<file path="src/rtl/mem_boot_loader.sv">
`default_nettype none
// ============================================================================
// Module  : mem_boot_loader
// Brief   : Framed byte-stream loader that fills instruction/data BRAMs with
//           little-endian words, then releases the CPU on a run command.
// Revision: 1.0 - initial release
// ============================================================================
module mem_boot_loader #(
    parameter int          ADDR_WIDTH = 10,
    parameter int          DATA_WIDTH = 32,
    parameter int          MAX_WORDS  = 256,
    parameter logic [7:0]  CMD_INSTR  = 8'hA5,
    parameter logic [7:0]  CMD_DATA   = 8'h5A,
    parameter logic [7:0]  CMD_RUN    = 8'hC3
) (
    input  logic                  clk,
    input  logic                  rst,
    input  logic [7:0]            s_data,
    input  logic                  s_valid,
    output logic                  s_ready,
    output logic [ADDR_WIDTH-1:0] i_w_addr,
    output logic [DATA_WIDTH-1:0] i_w_dat,
    output logic                  i_w_enb,
    output logic [ADDR_WIDTH-1:0] d_w_addr,
    output logic [DATA_WIDTH-1:0] d_w_dat,
    output logic                  d_w_enb,
    output logic                  pc_stall,
    output logic                  d_bram_init_done,
    output logic                  load_err,
    output logic                  busy
);

    typedef enum logic [2:0] {
        ST_IDLE    = 3'd0,
        ST_CNT_LO  = 3'd1,
        ST_CNT_HI  = 3'd2,
        ST_PAYLOAD = 3'd3,
        ST_WRITE   = 3'd4,
        ST_CHKSUM  = 3'd5,
        ST_ERROR   = 3'd6,
        ST_RUN     = 3'd7
    } state_t;

    localparam logic [16:0] c_max_words = 17'(MAX_WORDS);

    state_t                  r_state;
    state_t                  w_next_state;
    logic                    r_s_ready;
    logic                    w_s_ready_next;
    logic                    r_target_data;
    logic [7:0]              r_cnt_lo;
    logic [15:0]             r_count;
    logic [15:0]             r_index;
    logic [1:0]              r_byte_cnt;
    logic [DATA_WIDTH-1:0]   r_word;
    logic [7:0]              r_chksum;
    logic [ADDR_WIDTH-1:0]   r_i_addr;
    logic [DATA_WIDTH-1:0]   r_i_dat;
    logic [ADDR_WIDTH-1:0]   r_d_addr;
    logic [DATA_WIDTH-1:0]   r_d_dat;

    logic                    w_xfer;
    logic                    w_is_load_cmd;
    logic [15:0]             w_count;
    logic [15:0]             w_index_inc;
    logic [DATA_WIDTH-1:0]   w_word_shifted;
    logic [ADDR_WIDTH-1:0]   w_word_addr;

    assign w_xfer         = s_valid && r_s_ready;
    assign w_is_load_cmd  = (s_data == CMD_INSTR) || (s_data == CMD_DATA);
    assign w_count        = {s_data, r_cnt_lo};
    assign w_index_inc    = r_index + 16'd1;
    // Bytes enter at the top so the first byte ends up in [7:0].
    assign w_word_shifted = {s_data, r_word[DATA_WIDTH-1:8]};
    assign w_word_addr    = ADDR_WIDTH'({r_index, 2'b00});

    always_ff @(posedge clk or negedge rst) begin
        if (!rst) begin
            r_state <= ST_IDLE;
        end else begin
            r_state <= w_next_state;
        end
    end

    always_comb begin
        w_next_state = r_state;
        case (r_state)
            ST_IDLE: begin
                if (w_xfer) begin
                    if (w_is_load_cmd)          w_next_state = ST_CNT_LO;
                    else if (s_data == CMD_RUN) w_next_state = ST_RUN;
                end
            end
            ST_CNT_LO:  if (w_xfer) w_next_state = ST_CNT_HI;
            ST_CNT_HI: begin
                if (w_xfer) begin
                    if ({1'b0, w_count} > c_max_words) w_next_state = ST_ERROR;
                    else if (w_count == 16'd0)         w_next_state = ST_CHKSUM;
                    else                               w_next_state = ST_PAYLOAD;
                end
            end
            ST_PAYLOAD: if (w_xfer && (r_byte_cnt == 2'd3)) w_next_state = ST_WRITE;
            ST_WRITE:   w_next_state = (w_index_inc == r_count) ? ST_CHKSUM : ST_PAYLOAD;
            ST_CHKSUM: begin
                if (w_xfer) w_next_state = (s_data == r_chksum) ? ST_IDLE : ST_ERROR;
            end
            ST_ERROR:   w_next_state = ST_ERROR;
            ST_RUN:     w_next_state = ST_RUN;
            default:    w_next_state = ST_IDLE;
        endcase
    end

    // Ready is registered from the next state so it is glitch-free at the port.
    assign w_s_ready_next = (w_next_state == ST_IDLE)    || (w_next_state == ST_CNT_LO) ||
                            (w_next_state == ST_CNT_HI)  || (w_next_state == ST_PAYLOAD) ||
                            (w_next_state == ST_CHKSUM);

    always_ff @(posedge clk or negedge rst) begin
        if (!rst) begin
            r_s_ready     <= 1'b0;
            r_target_data <= 1'b0;
            r_cnt_lo      <= '0;
            r_count       <= '0;
            r_index       <= '0;
            r_byte_cnt    <= '0;
            r_word        <= '0;
            r_chksum      <= '0;
            r_i_addr      <= '0;
            r_i_dat       <= '0;
            r_d_addr      <= '0;
            r_d_dat       <= '0;
        end else begin
            r_s_ready <= w_s_ready_next;
            case (r_state)
                ST_IDLE: begin
                    if (w_xfer && w_is_load_cmd) begin
                        r_target_data <= (s_data == CMD_DATA);
                        r_chksum      <= '0;
                        r_index       <= '0;
                        r_byte_cnt    <= '0;
                    end
                end
                ST_CNT_LO: if (w_xfer) r_cnt_lo <= s_data;
                ST_CNT_HI: if (w_xfer) r_count  <= w_count;
                ST_PAYLOAD: begin
                    if (w_xfer) begin
                        r_word     <= w_word_shifted;
                        r_chksum   <= r_chksum ^ s_data;
                        r_byte_cnt <= r_byte_cnt + 2'd1;
                        // Only the selected target's port moves; the other holds.
                        if (r_byte_cnt == 2'd3) begin
                            if (r_target_data) begin
                                r_d_addr <= w_word_addr;
                                r_d_dat  <= w_word_shifted;
                            end else begin
                                r_i_addr <= w_word_addr;
                                r_i_dat  <= w_word_shifted;
                            end
                        end
                    end
                end
                ST_WRITE: r_index <= w_index_inc;
                default: ;
            endcase
        end
    end

    assign s_ready          = r_s_ready;
    assign i_w_addr         = r_i_addr;
    assign i_w_dat          = r_i_dat;
    assign i_w_enb          = (r_state == ST_WRITE) && !r_target_data;
    assign d_w_addr         = r_d_addr;
    assign d_w_dat          = r_d_dat;
    assign d_w_enb          = (r_state == ST_WRITE) && r_target_data;
    assign pc_stall         = (r_state != ST_RUN);
    assign d_bram_init_done = (r_state == ST_RUN);
    assign load_err         = (r_state == ST_ERROR);
    assign busy             = (r_state != ST_IDLE) && (r_state != ST_RUN) && (r_state != ST_ERROR);

endmodule
`default_nettype wire

</file>
<file path="config.mk">
export PLATFORM = ihp-sg13g2
export DESIGN_NAME = mem_boot_loader
export DESIGN_NICKNAME = d
export VERILOG_FILES = /design/src/rtl/mem_boot_loader.sv
export SDC_FILE = /design/constraint.sdc
export NUM_CORES = 1
export LEC_CHECK = 0
export BUFFER_PORTS_ARGS = -buffer_cell sg13g2_buf_2
export CAP_MARGIN = 20
export CORE_MARGIN = 25
export CORE_UTILIZATION = 57
export CTS_CLUSTER_SIZE = 4
export DETAILED_ROUTE_END_ITERATION = 10
export PLACE_DENSITY = 0.82
export SLEW_MARGIN = 15
export SYNTH_ARGS = -nofsm -noshare
export SYNTH_HDL_FRONTEND = slang
export SYNTH_SLANG_ARGS = --single-unit
</file>
<file path="constraint.sdc">
create_clock -name clk -period 2 [get_ports clk]
set_input_delay 0.3 -clock clk [delete_from_list [all_inputs] [get_ports clk]]
set_output_delay 0.3 -clock clk [all_outputs]
set_load 0.005 [all_outputs]
</file>
### After elaboration in Yosys (flattened, before gate mapping)

Cells that the tools add are included.

| storage, ports and cells | value |
|---|---|
| register bits after elaboration | 167 |
| output and inout port bits | 91 |
| word-level logic and storage cells | 86 |

| operators by class | value |
|---|---|
| add/subtract/negate cells | 2 |
| $lt $le $gt $ge | 1 |
| equality and inequality tests | 21 |
| multiplexer cells | 20 |
| bitwise logic cells | 2 |
| reductions and logical operators | 27 |

Operators with widths:

| operator | count |
|---|---|
| 2-to-1 mux 3 bit | 11 |
| one-hot mux 16 bit (2 select lines) | 1 |
| one-hot mux 3 bit (8 select lines) | 1 |
| adder 16 x 1 -> 16 bit, second input constant | 1 |
| equality test 16 bit | 1 |
| equality test 8 bit, second input constant | 2 |
| > comparator 16 x 9 -> 1 bit, second input constant | 1 |
| logical NOT 16 bit | 1 |
| 2-to-1 mux 16 bit | 1 |
| 2-to-1 mux 8 bit | 2 |
| one-hot mux 8 bit (2 select lines) | 1 |
| equality test 3 bit, second input constant | 5 |
| equality test 3 x 2 -> 1 bit, second input constant | 4 |
| AND reduction 2 bit | 5 |
| equality test 8 x 7 -> 1 bit, second input constant | 1 |
| equality test 8 bit | 1 |
| AND reduction 4 bit | 2 |
| bitwise XOR 8 bit | 1 |
| logical AND 1 bit | 7 |
| equality test 3 x 1 -> 1 bit, second input constant | 2 |
| logical NOT 3 bit | 2 |
| inequality test 3 bit, second input constant | 2 |
| logical OR 1 bit | 5 |
| 2-to-1 mux 2 bit | 2 |
| 9 further kinds | 11 |

### Longest topological paths before layout

Gate-level depths: netlist of the first run.

| logic depth | value |
|---|---|
| depth in word-level cells | 10 |
| mapped depth | 10 |
| depth with buffers taken out | 7 |

### Worst setup path after synthesis of the first run

OpenSTA, ideal clock, no wires.

| timing path | value |
|---|---|
| kind | register to register |
| start | reg r_index[2] |
| end | reg r_state[2] |
| arrival | 1.434 ns |
| setup slack | 0.449 ns |
| stages on the path, launching flop included | 10 |
| period minus slack after synthesis | 1.551 ns |
| cell sequence | dfrbpq_1 buf_16 and4_1 buf_1 and2_1 mux2_1 or4_1 or4_1 nor4_2 nand2b_1 |

| between the ends | value |
|---|---|
| longest elaborated chain between the ends | 4 |

RTL lines:

| element | RTL line | source |
|---|---|---|
| start, declared | 53 | `logic [15:0] r_index;` |
| start signal, assigned | 162 | `ST_WRITE: r_index <= w_index_inc;` |
| adder 16 x 1 -> 16 bit | 72 | `assign w_index_inc = r_index + 16'd1;` |
| equality test 16 bit | 103 | `ST_WRITE: w_next_state = (w_index_inc == r_count) ? ST_CHKSUM : ST_PAYLOAD;` |
| 2-to-1 mux 3 bit | 103 |  |
| one-hot mux 3 bit (8 select lines) | 87 | `case (r_state)` |
| named net w_next_state[2] | 47 | `state_t w_next_state;` |
| end signal, assigned | 81 | `r_state <= w_next_state;` |
| end, declared | 46 | `state_t r_state;` |

The timed path passes the listed nets, and every way through them passes these cells.
A chain may end at the register's enable or synchronous reset.

### Worst setup path after layout of the first run

| timing path | value |
|---|---|
| start | reg r_index[2] |
| end | reg r_state[1] |

Same word-level chain as after synthesis.

==> results.json, run 1 <==
{
  "powerDensity_mw_per_mm2": 751,
  "cp-end-kind": "flip-flop",
  "wl_um": 25800,
  "drv_fanout": 1,
  "drtIter0Drc": 354,
  "slowest_delay_ns": 0.27,
  "rows": 39,
  "synth_top_flop_cell": "dfrbpq_1",
  "vias": 5210,
  "finalCriticalPeriod_ns": 1.74,
  "path_class": "reg -> reg",
  "slew_viol_final": 0,
  "postCtsHoldBufs": 0,
  "final_cell_mix": "dfrbpq_1, mux2_1, buf_2",
  "cts_buffers": 49,
  "post_cts_resized": 0,
  "drive_above_1_share_pct": 20.6,
  "numPortBuffers": 97,
  "grt_pass1_wl_um": 39500,
  "hold_violations": 0,
  "avgSynthCellArea_um2": 21.6,
  "ios": 102,
  "ant_nets": 0,
  "p_leak_nw": 555,
  "via_per_inst": 6.62,
  "ys_ff_latch": 159,
  "clockBufferDepth": 3,
  "run_status": "finished, violations left",
  "diodes": 0,
  "mostFrequentLayoutCell": "dfrbpq_1",
  "synthCells": 609,
  "timing.fmax_ghz": 0.574,
  "syn_area_mm2": 0.0132,
  "drtPass1Iterations": 5,
  "fin_util_pct": 70.3,
  "drt-metal2-wl_um": 13900,
  "route.metal4.wl_um": 847,
  "holdCritPathClass": "in -> reg",
  "cts-root-buf": "buf_8",
  "dpl.hpwl_um": 18900,
  "path_clk_slew_ns": 0.03,
  "taps": 0,
  "worstMarginPinSlew_ns": 0.273,
  "fin_setup_tns_ns": 0,
  "setup_viol": 0,
  "grt_pass1_vias": 5430,
  "seq_area_frac_synth_pct": 59.2,
  "die_area_mm2": 0.0408,
  "timing.critical_path.from_type": "flip-flop",
  "track_usage_pct": 8.31,
  "routabilityCongestion": 0.517,
  "fp.dieH_um": 202,
  "coreArea_mm2": 0.0223,
  "dr_wl_metal3_um": 11000,
  "violations": "max-fanout violations",
  "cts_setup_buffers": 0,
  "min_period_over_period_pct": 87.0,
  "wl_per_cell_um": 32.8,
  "ir_drop_v": 0.00615,
  "fp.dieW_um": 202,
  "drc": 0,
  "initial_core_util_pct": 59.0,
  "cts_tree": "done",
  "crit_chain": "nand4_1 > buf_1 > nor3_2 > xnor2_1 > a221oi_1 > or4_1 > nor3_1 > o21ai_1",
  "required_ns": 2.24,
  "slew_headroom_pct": 89.1,
  "layout.nets": 799,
  "cp_slowest_cell": "dfrbpq_1",
  "antenna_found_initial": 0,
  "maxCapViolCount": 0,
  "grt_overflow_total": 0,
  "htree_num_levels": 5,
  "insertion_delay_ns": 0.36,
  "arrival_ns": 1.98,
  "rsz0062_at_grt": "no",
  "synthDistinctLibCells": 33,
  "path_max_fanout": 8,
  "areaGrowthSynthToFinish_pct": 19.0,
  "fin_worst_skew_ns": 0.00685,
  "yosys_warnings": 1,
  "cp.buffers_inverters": 1,
  "crit_family": "simple AND/OR/NAND/NOR gates",
  "cts.sinks": 159,
  "grt_max_degree": 17
}
[registers in the layout, summed over array words and instances (netlist names), 2 cells and up]
name and cells:
d_w_dat 32, i_w_dat 32, r_word 24, r_count 16
r_index 16, d_w_addr 8, i_w_addr 8, r_chksum 8
r_cnt_lo 8, r_state 3, r_byte_cnt 2
[stage by stage]
stage                     total power, mW  instances  hold WS [ns]  worst slack [ns]  instance area, um2
after floorplan                      7.66        612         0.272             0.449               13200
after global placement               8.22        737         0.288             0.319               14200
after detailed placement             8.34        737         0.294             0.303               14200
after CTS                            11.8        787         0.158             0.267               15700
after global routing                 12.2        787         0.153            0.0944               15700
final                                11.8        787         0.182             0.259               15700
[Yosys cell counts, drive strengths merged, types with 4 or more instances]
library cell / n / share of area [%]
nor2: 30 / 1.7
xor2: 11 / 1.2
buf: 53 / 4.3
nand3: 14 / 0.96
nor4: 13 / 1.2
nand2b: 8 / 0.55
xnor2: 10 / 1.1
nand2: 31 / 1.7
nor3: 10 / 0.74
dfrbpq: 159 / 59
o21ai: 63 / 4.3
nand3b: 6 / 0.58
and2: 15 / 1.0
nand4: 4 / 0.33
a21oi: 14 / 0.96
inv: 18 / 0.74
mux2: 123 / 17
nor2b: 8 / 0.55
[worst register-to-register path, stage by stage (launching register included)]
cell and delay [ns]:
dfrbpq_1 0.27, nand4_1 0.15, buf_1 0.19, nor3_2 0.26, xnor2_1 0.15, a221oi_1 0.11
or4_1 0.26, nor3_1 0.15, o21ai_1 0.09
[cells by family (layout without fill, tap and decap cells)]
logic type / Yosys count / in the layout / synth area share [%]
xor gates and xnor gates: 21 / 21 / 2.32
AOI/OAI and AO/OA: 86 / 86 / 6.18
and+or+nand+nor: 148 / 148 / 10.3
muxes: 123 / 123 / 17.0
buffers and inverters: 71 / 246 / 5.05
DFF: 159 / 159 / 59.2
other: 1 / 4 / 0.0551
[worst paths after layout]
kind                               start            end  slack (ns)  cells past startpoint
min                            s_data[1]     r_count[9]        0.18                      2
max reg2reg                   r_index[2]     r_state[1]        0.26                      8
max in group asynchronous            rst    i_w_dat[23]        1.15                      4
max                           r_index[2]     r_state[1]        0.26                      8
min reg2reg                r_byte_cnt[1]  r_byte_cnt[1]        0.31                      1
min in group asynchronous            rst    r_cnt_lo[2]        0.31                      2
[where the power goes]
part	switching, mW	internal, mW
logic	0.944	1.05
clock network	1.04	2.37
registers	0.610	5.75
[routing by layer]
layer | vias up | GRT usage [%] | part of all wire (%)
Metal5 | - | 0 | 0
Metal4 | 0 | 0.106 | 3.3
Metal3 | 157 | 12.7 | 43
Metal2 | 2461 | 21.3 | 54
Metal1 | 2592 | - | -
[final cells by class]
type                            count  area, um2
Clock buffer                       49       1500
Clock inverter                      1       5.44
Fill cell                         883       6620
Inverter                           18       98.0
Multi-Input combinational cell    378       4700
Sequential cell                   159       7790
Tie cell                            4       29.0
Timing Repair Buffer              178       1540
Note: power is estimated with default switching activity, not from simulation.
==> run 2, diff against run 1 <==
--- a/config.mk
+++ b/config.mk
@@ -9,7 +9,7 @@
 export CAP_MARGIN = 20
 export CORE_MARGIN = 25
 export CORE_UTILIZATION = 57
-export CTS_CLUSTER_SIZE = 4
+export CTS_CLUSTER_SIZE = 8
 export DETAILED_ROUTE_END_ITERATION = 10
 export PLACE_DENSITY = 0.82
 export SLEW_MARGIN = 15
==> constraint.sdc (replaced) <==
create_clock -name clk -period 2 [get_ports clk]
set_input_delay 0.4 -clock clk [delete_from_list [all_inputs] [get_ports clk]]
set_output_delay 0.4 -clock clk [all_outputs]
set_load 0.005 [all_outputs]
==> run 2 against run 1 <==
The flow still finishes with violations (max-fanout violations). Core utilization shrank 0.16 points. Wire length grew 3.2%. Highest routed layer is now Metal5. Sequential power is essentially flat. Design area shrank 0.23%. Sequential share of layout area grew 0.12 points. Critical path depth shrank 3. Critical path type is now reg -> out. Largest power group unchanged. Via count grew 0.94%. Final cell count shrank 0.51%. Power grew 0.41%.
==> results.json, run 2 (synthesis gave the netlist of run 1 again) <==
{
  "run_status": "finished, violations left",
  "violations": "max-fanout violations",
  "hold_depth": 2,
  "path_class": "reg -> out",
  "postCtsHoldBufs": 0,
  "cts-root-buf": "buf_8",
  "routabilityCongestion": 0.520,
  "ant_nets": 0,
  "htree_num_levels": 5,
  "taps": 0,
  "min_to": "r_cnt_lo[1]",
  "p_leak_nw": 554,
  "arrival_ns": 1.31,
  "dp_slack_ns": 0.252,
  "min_period_over_period_pct": 85.7,
  "timing.fmax_ghz": 0.583,
  "layout.nets": 795,
  "crit_start": "r_state[0]",
  "rsz0062_at_grt": "no",
  "ios": 102,
  "rows": 39,
  "antenna_found_initial": 0,
  "via_per_inst": 6.72,
  "drtIter0Drc": 345,
  "grt_pass1_vias": 5415,
  "grt_overflow_total": 0,
  "areaGrowthSynthToFinish_pct": 18.7,
  "final_cell_mix": "dfrbpq_1, mux2_1, buf_2",
  "dpl.hpwl_um": 18600,
  "drive_above_1_share_pct": 20.2,
  "vias": 5259,
  "grt_pass1_wl_um": 40900,
  "cts_buffers": 49,
  "min_from": "s_data[1]",
  "holdCritPathClass": "in -> reg",
  "setup_ws_ns": 0.286,
  "clockBufferDepth": 3,
  "insertion_delay_ns": 0.37,
  "cts_tree": "done",
  "die_area_mm2": 0.0408,
  "post_cts_resized": 0,
  "worstMarginPinSlew_ns": 0.279,
  "numPortBuffers": 97,
  "track_usage_pct": 8.69,
  "path_max_fanout": 8,
  "initial_core_util_pct": 59.0,
  "finalCriticalPeriod_ns": 1.71,
  "diodes": 0,
  "cts.sinks": 159,
  "fin_setup_tns_ns": 0,
  "hold_violations": 0,
  "drv_fanout": 1,
  "ir_drop_v": 0.0110,
  "r2r_end": "r_state[2]",
  "rr_worst_depth": 7,
  "fp.dieW_um": 202,
  "required_ns": 1.60,
  "dpl-instance-area_mm2": 0.0141,
  "wl_per_cell_um": 34.0,
  "path_clk_slew_ns": 0.03,
  "mostFrequentLayoutCell": "dfrbpq_1",
  "fill_cells": 885,
  "fp.dieH_um": 202,
  "setup_viol": 0,
  "wl_um": 26600,
  "slew_viol_final": 0,
  "finish.instance_area_mm2": 0.0156,
  "maxCapViolCount": 0,
  "drtPass1Iterations": 4,
  "slew_headroom_pct": 88.9,
  "fin_worst_skew_ns": 0.00773,
  "timing.critical_path.from_type": "flip-flop",
  "powerDensity_mw_per_mm2": 756,
  "totalPowerFinal_mw": 11.8,
  "coreArea_mm2": 0.0223,
  "cts_setup_buffers": 0,
  "grt_max_degree": 17,
  "reg2reg_from": "r_index[2]",
  "cp-end-kind": "output port",
  "r2r_setup_slack_ns": 0.32,
  "drc": 0
}
==> run 2: cell count changes in the layout (fill, tap and decap cells not counted) <==
| cell | change |
|---|---|
| buf_2 | -4 |
==> run 2: area by class of cell <==
| cell class | instances | area (um2) | share of cell area [%] |
|---|---|---|---|
| flip-flops and latches | 159 | 7790 | 49.8 |
| multi-input cells | 378 | 4700 | 30.1 |
| clock buffers | 49 | 1500 | 9.62 |
| repair buffers | 174 | 1500 | 9.61 |
| inverters | 18 | 98.0 | 0.627 |
| tie cells | 4 | 29.0 | 0.186 |
| clock inverters | 1 | 5.44 | 0.0348 |
==> run 2: worst max path at each step <==
stage | end | slack, ns
2_1_floorplan | r_state[2] | 0.45
3_3_place_gp | r_index[2] | 0.33
3_5_place_dp | r_index[9] | 0.25
4_1_cts | r_state[1] | 0.29
5_1_grt | d_w_enb | 0.19
6_report | d_w_enb | 0.29
==> run 2: through the flow <==
step                hold WS [ns]  cells  util (%)
floorplan                  0.272    612         -
CTS                        0.270    783      70.1
global placement           0.289    733      63.3
detailed placement         0.304    733      63.3
finish                     0.281    783      70.1
global route               0.275    783      70.1
==> run 2: worst max-delay path, cell delays in order (launching register included) <==
cell and delay, ns:
dfrbpq_1 0.17, buf_1 0.13, nor2_1 0.13, nand2_1 0.20
nor2_1 0.18, buf_2 0.13
==> run 2: per-layer routing <==
layer	GRT usage (%)	routed length, um	vias up
Metal5	0	34	-
Metal4	0.254	1160	3
Metal3	12.8	11000	177
Metal2	22.9	14400	2490
Metal1	-	-	2589
==> run 2: power by group <==
group | internal (mW) | switching [mW]
Combinational | 1.05 | 0.952
Clock | 2.37 | 1.06
Sequential | 5.75 | 0.632
Total | 9.17 | 2.64
==> run 3, diff against run 2 <==
==> constraint.sdc (replaced) <==
create_clock -name clk -period 1.6 [get_ports clk]
set_input_delay 0.32 -clock clk [delete_from_list [all_inputs] [get_ports clk]]
set_output_delay 0.32 -clock clk [all_outputs]
set_load 0.005 [all_outputs]
==> run 3 against run 2 <==
The run still ends with max-fanout violations unresolved. Largest cell class unchanged. Final cell count grew 3.3%. Via count grew 4.3%. Critical path depth grew 3. Global-route usage grew 0.051 points. Design area grew 1.8%. Die area is the same. Worst setup slack lost 0.21 ns. Register-to-register slack lost 0.24 ns. Core utilization grew 1.2 points. Wire length grew 2.5%. Sequential power grew 25%.
==> results.json, run 3 (synthesis gave the netlist of run 1 again) <==
{
  "path_max_fanout": 4,
  "postCtsHoldBufs": 0,
  "p_comb_share_pct": 17.8,
  "crit_family": "simple AND/OR/NAND/NOR gates",
  "dpl.hpwl_um": 20000,
  "slew_viol_final": 0,
  "slew_headroom_pct": 88.4,
  "min_period_over_period_pct": 95.0,
  "maxCapViolCount": 0,
  "fp.dieH_um": 202,
  "setup_viol": 0,
  "fin_util_pct": 71.4,
  "areaGrowthSynthToFinish_pct": 20.9,
  "grt_util_metal4_pct": 0.222,
  "cts_tree": "done",
  "via_per_inst": 6.78,
  "grt_overflow_total": 0,
  "fp.dieW_um": 202,
  "route.metal4.wl_um": 1000,
  "drv_fanout": 1,
  "track_usage_pct": 8.75,
  "grt_max_degree": 17,
  "drtPass1Iterations": 4,
  "drc": 0,
  "drive_above_1_share_pct": 23.7,
  "routabilityCongestion": 0.514,
  "insertion_delay_ns": 0.37,
  "fin_worst_skew_ns": 0.0106,
  "r2r_setup_slack_ns": 0.08,
  "cts-root-buf": "buf_8",
  "htree_num_levels": 5,
  "drtIter0Drc": 329,
  "wl_um": 27300,
  "top_usage_layer": "Metal2",
  "vias": 5483,
  "rows": 39,
  "ir_drop_v": 0.00908,
  "grt_use_metal2_pct": 22.9,
  "p_leak_nw": 539,
  "cp.buffers_inverters": 1,
  "ios": 102,
  "intPower_mw": 11.5,
  "ant_nets": 0,
  "metal3_usage_pct": 13.0,
  "run_status": "finished, violations left",
  "final_cell_mix": "dfrbpq_1, mux2_1, buf_2",
  "hold_violations": 0,
  "antenna_found_initial": 0,
  "initial_core_util_pct": 59.0,
  "fin_setup_tns_ns": 0,
  "holdCritPathClass": "in -> reg",
  "switchingPower_mw": 3.40,
  "mostFrequentLayoutCell": "dfrbpq_1",
  "path_class": "reg -> reg",
  "drt-metal2-wl_um": 14800,
  "timing.critical_path.from_type": "flip-flop",
  "cp_common_cell": "nor4_2",
  "powerDensity_mw_per_mm2": 939,
  "seqPwrFrac_pct": 53.4,
  "slowest_delay_ns": 0.21,
  "diodes": 0,
  "path_clk_slew_ns": 0.03,
  "layout.nets": 821,
  "cp_slowest_cell": "dfrbpq_1",
  "wl_per_cell_um": 33.7,
  "totalPowerFinal_mw": 14.9,
  "coreArea_mm2": 0.0223,
  "violations": "max-fanout violations",
  "arrival_ns": 1.77,
  "required_ns": 1.85,
  "clockPowerShare_pct": 28.8,
  "swShare_pct": 22.8,
  "cp-end-kind": "flip-flop",
  "worstMarginPinSlew_ns": 0.290,
  "taps": 0,
  "timing.fmax_ghz": 0.658,
  "dr_wl_metal3_um": 11400,
  "die_area_mm2": 0.0408,
  "crit_chain": "nand4_1 > buf_2 > nor4_2 > and2_2 > nand3b_1 > mux2_1 > nor4_2 > nand2b_1",
  "cts.sinks": 159,
  "clockBufferDepth": 3,
  "cts_buffers": 49,
  "finalCriticalPeriod_ns": 1.52,
  "grt_pass1_wl_um": 41500,
  "grt_pass1_vias": 5565,
  "numPortBuffers": 97,
  "fill_cells": 883
}
==> run 3: cell types whose count changed in the layout (fill, tap and decap cells not counted), sizes merged <==
cell,change
buf,+26
==> run 3: worst paths after layout <==
path                                  to   startpoint  depth (start not counted)
setup / recovery              r_state[2]   r_index[0]                          8
min in group asynchronous  r_byte_cnt[1]          rst                          2
setup reg to reg              r_state[2]   r_index[0]                          8
max in group asynchronous    r_cnt_lo[0]          rst                          3
hold reg to reg              r_chksum[5]  r_chksum[5]                          1
hold / removal               r_count[11]    s_data[3]                          2
==> run 3: layout make-up <==
class                           instances  area, um2  area share (%)
Clock buffer                           49       1500            9.46
Clock inverter                          1       5.44          0.0342
Inverter                               18       98.0           0.616
Multi-Input combinational cell        378       4740            29.8
Sequential cell                       159       7800            49.0
Tie cell                                4       29.0           0.183
Timing Repair Buffer                  200       1730            10.9
==> run 3: metrics by stage <==
stage / hold slack, ns / cells / cell area, um2 / worst slack (ns)
after floorplan: 0.272 / 612 / 13200 / 0.0494
after global placement: 0.289 / 749 / 14300 / 0.0712
after detailed placement: 0.299 / 749 / 14300 / -0.00888
after CTS: 0.194 / 801 / 15800 / 0.0111
after global routing: 0.197 / 809 / 15900 / -0.0202
final: 0.211 / 809 / 15900 / 0.0795
==> run 3: power by group through the flow <==
stage               sequential (mW)  combinational [mW]  clock, mW
floorplan                      7.67                1.91          0
global placement               7.91                2.39          0
detailed placement             7.99                2.55          0
CTS                            7.97                2.60       4.30
global route                   8.10                2.92       4.48
finish                         7.98                2.66       4.30
==> run 3: metal layers <==
metal	part of all wire (%)	vias up
Metal1	-	2649
Metal2	54	2654
Metal3	42	180
Metal4	3.7	0
Metal5	0	-
==> run 3: worst register-to-register path, stage by stage, from the launching register on <==
cell	delay, ns
dfrbpq_1	0.21
nand4_1	0.17
buf_2	0.14
nor4_2	0.18
and2_2	0.17
nand3b_1	0.12
mux2_1	0.17
nor4_2	0.15
nand2b_1	0.10
==> run 3: what timing repair did <==
item	in CTS	in global routing
endpoints found under the setup margin	3	4
gates resized for setup	4	18
setup buffers	2	8
pin swaps	2	9
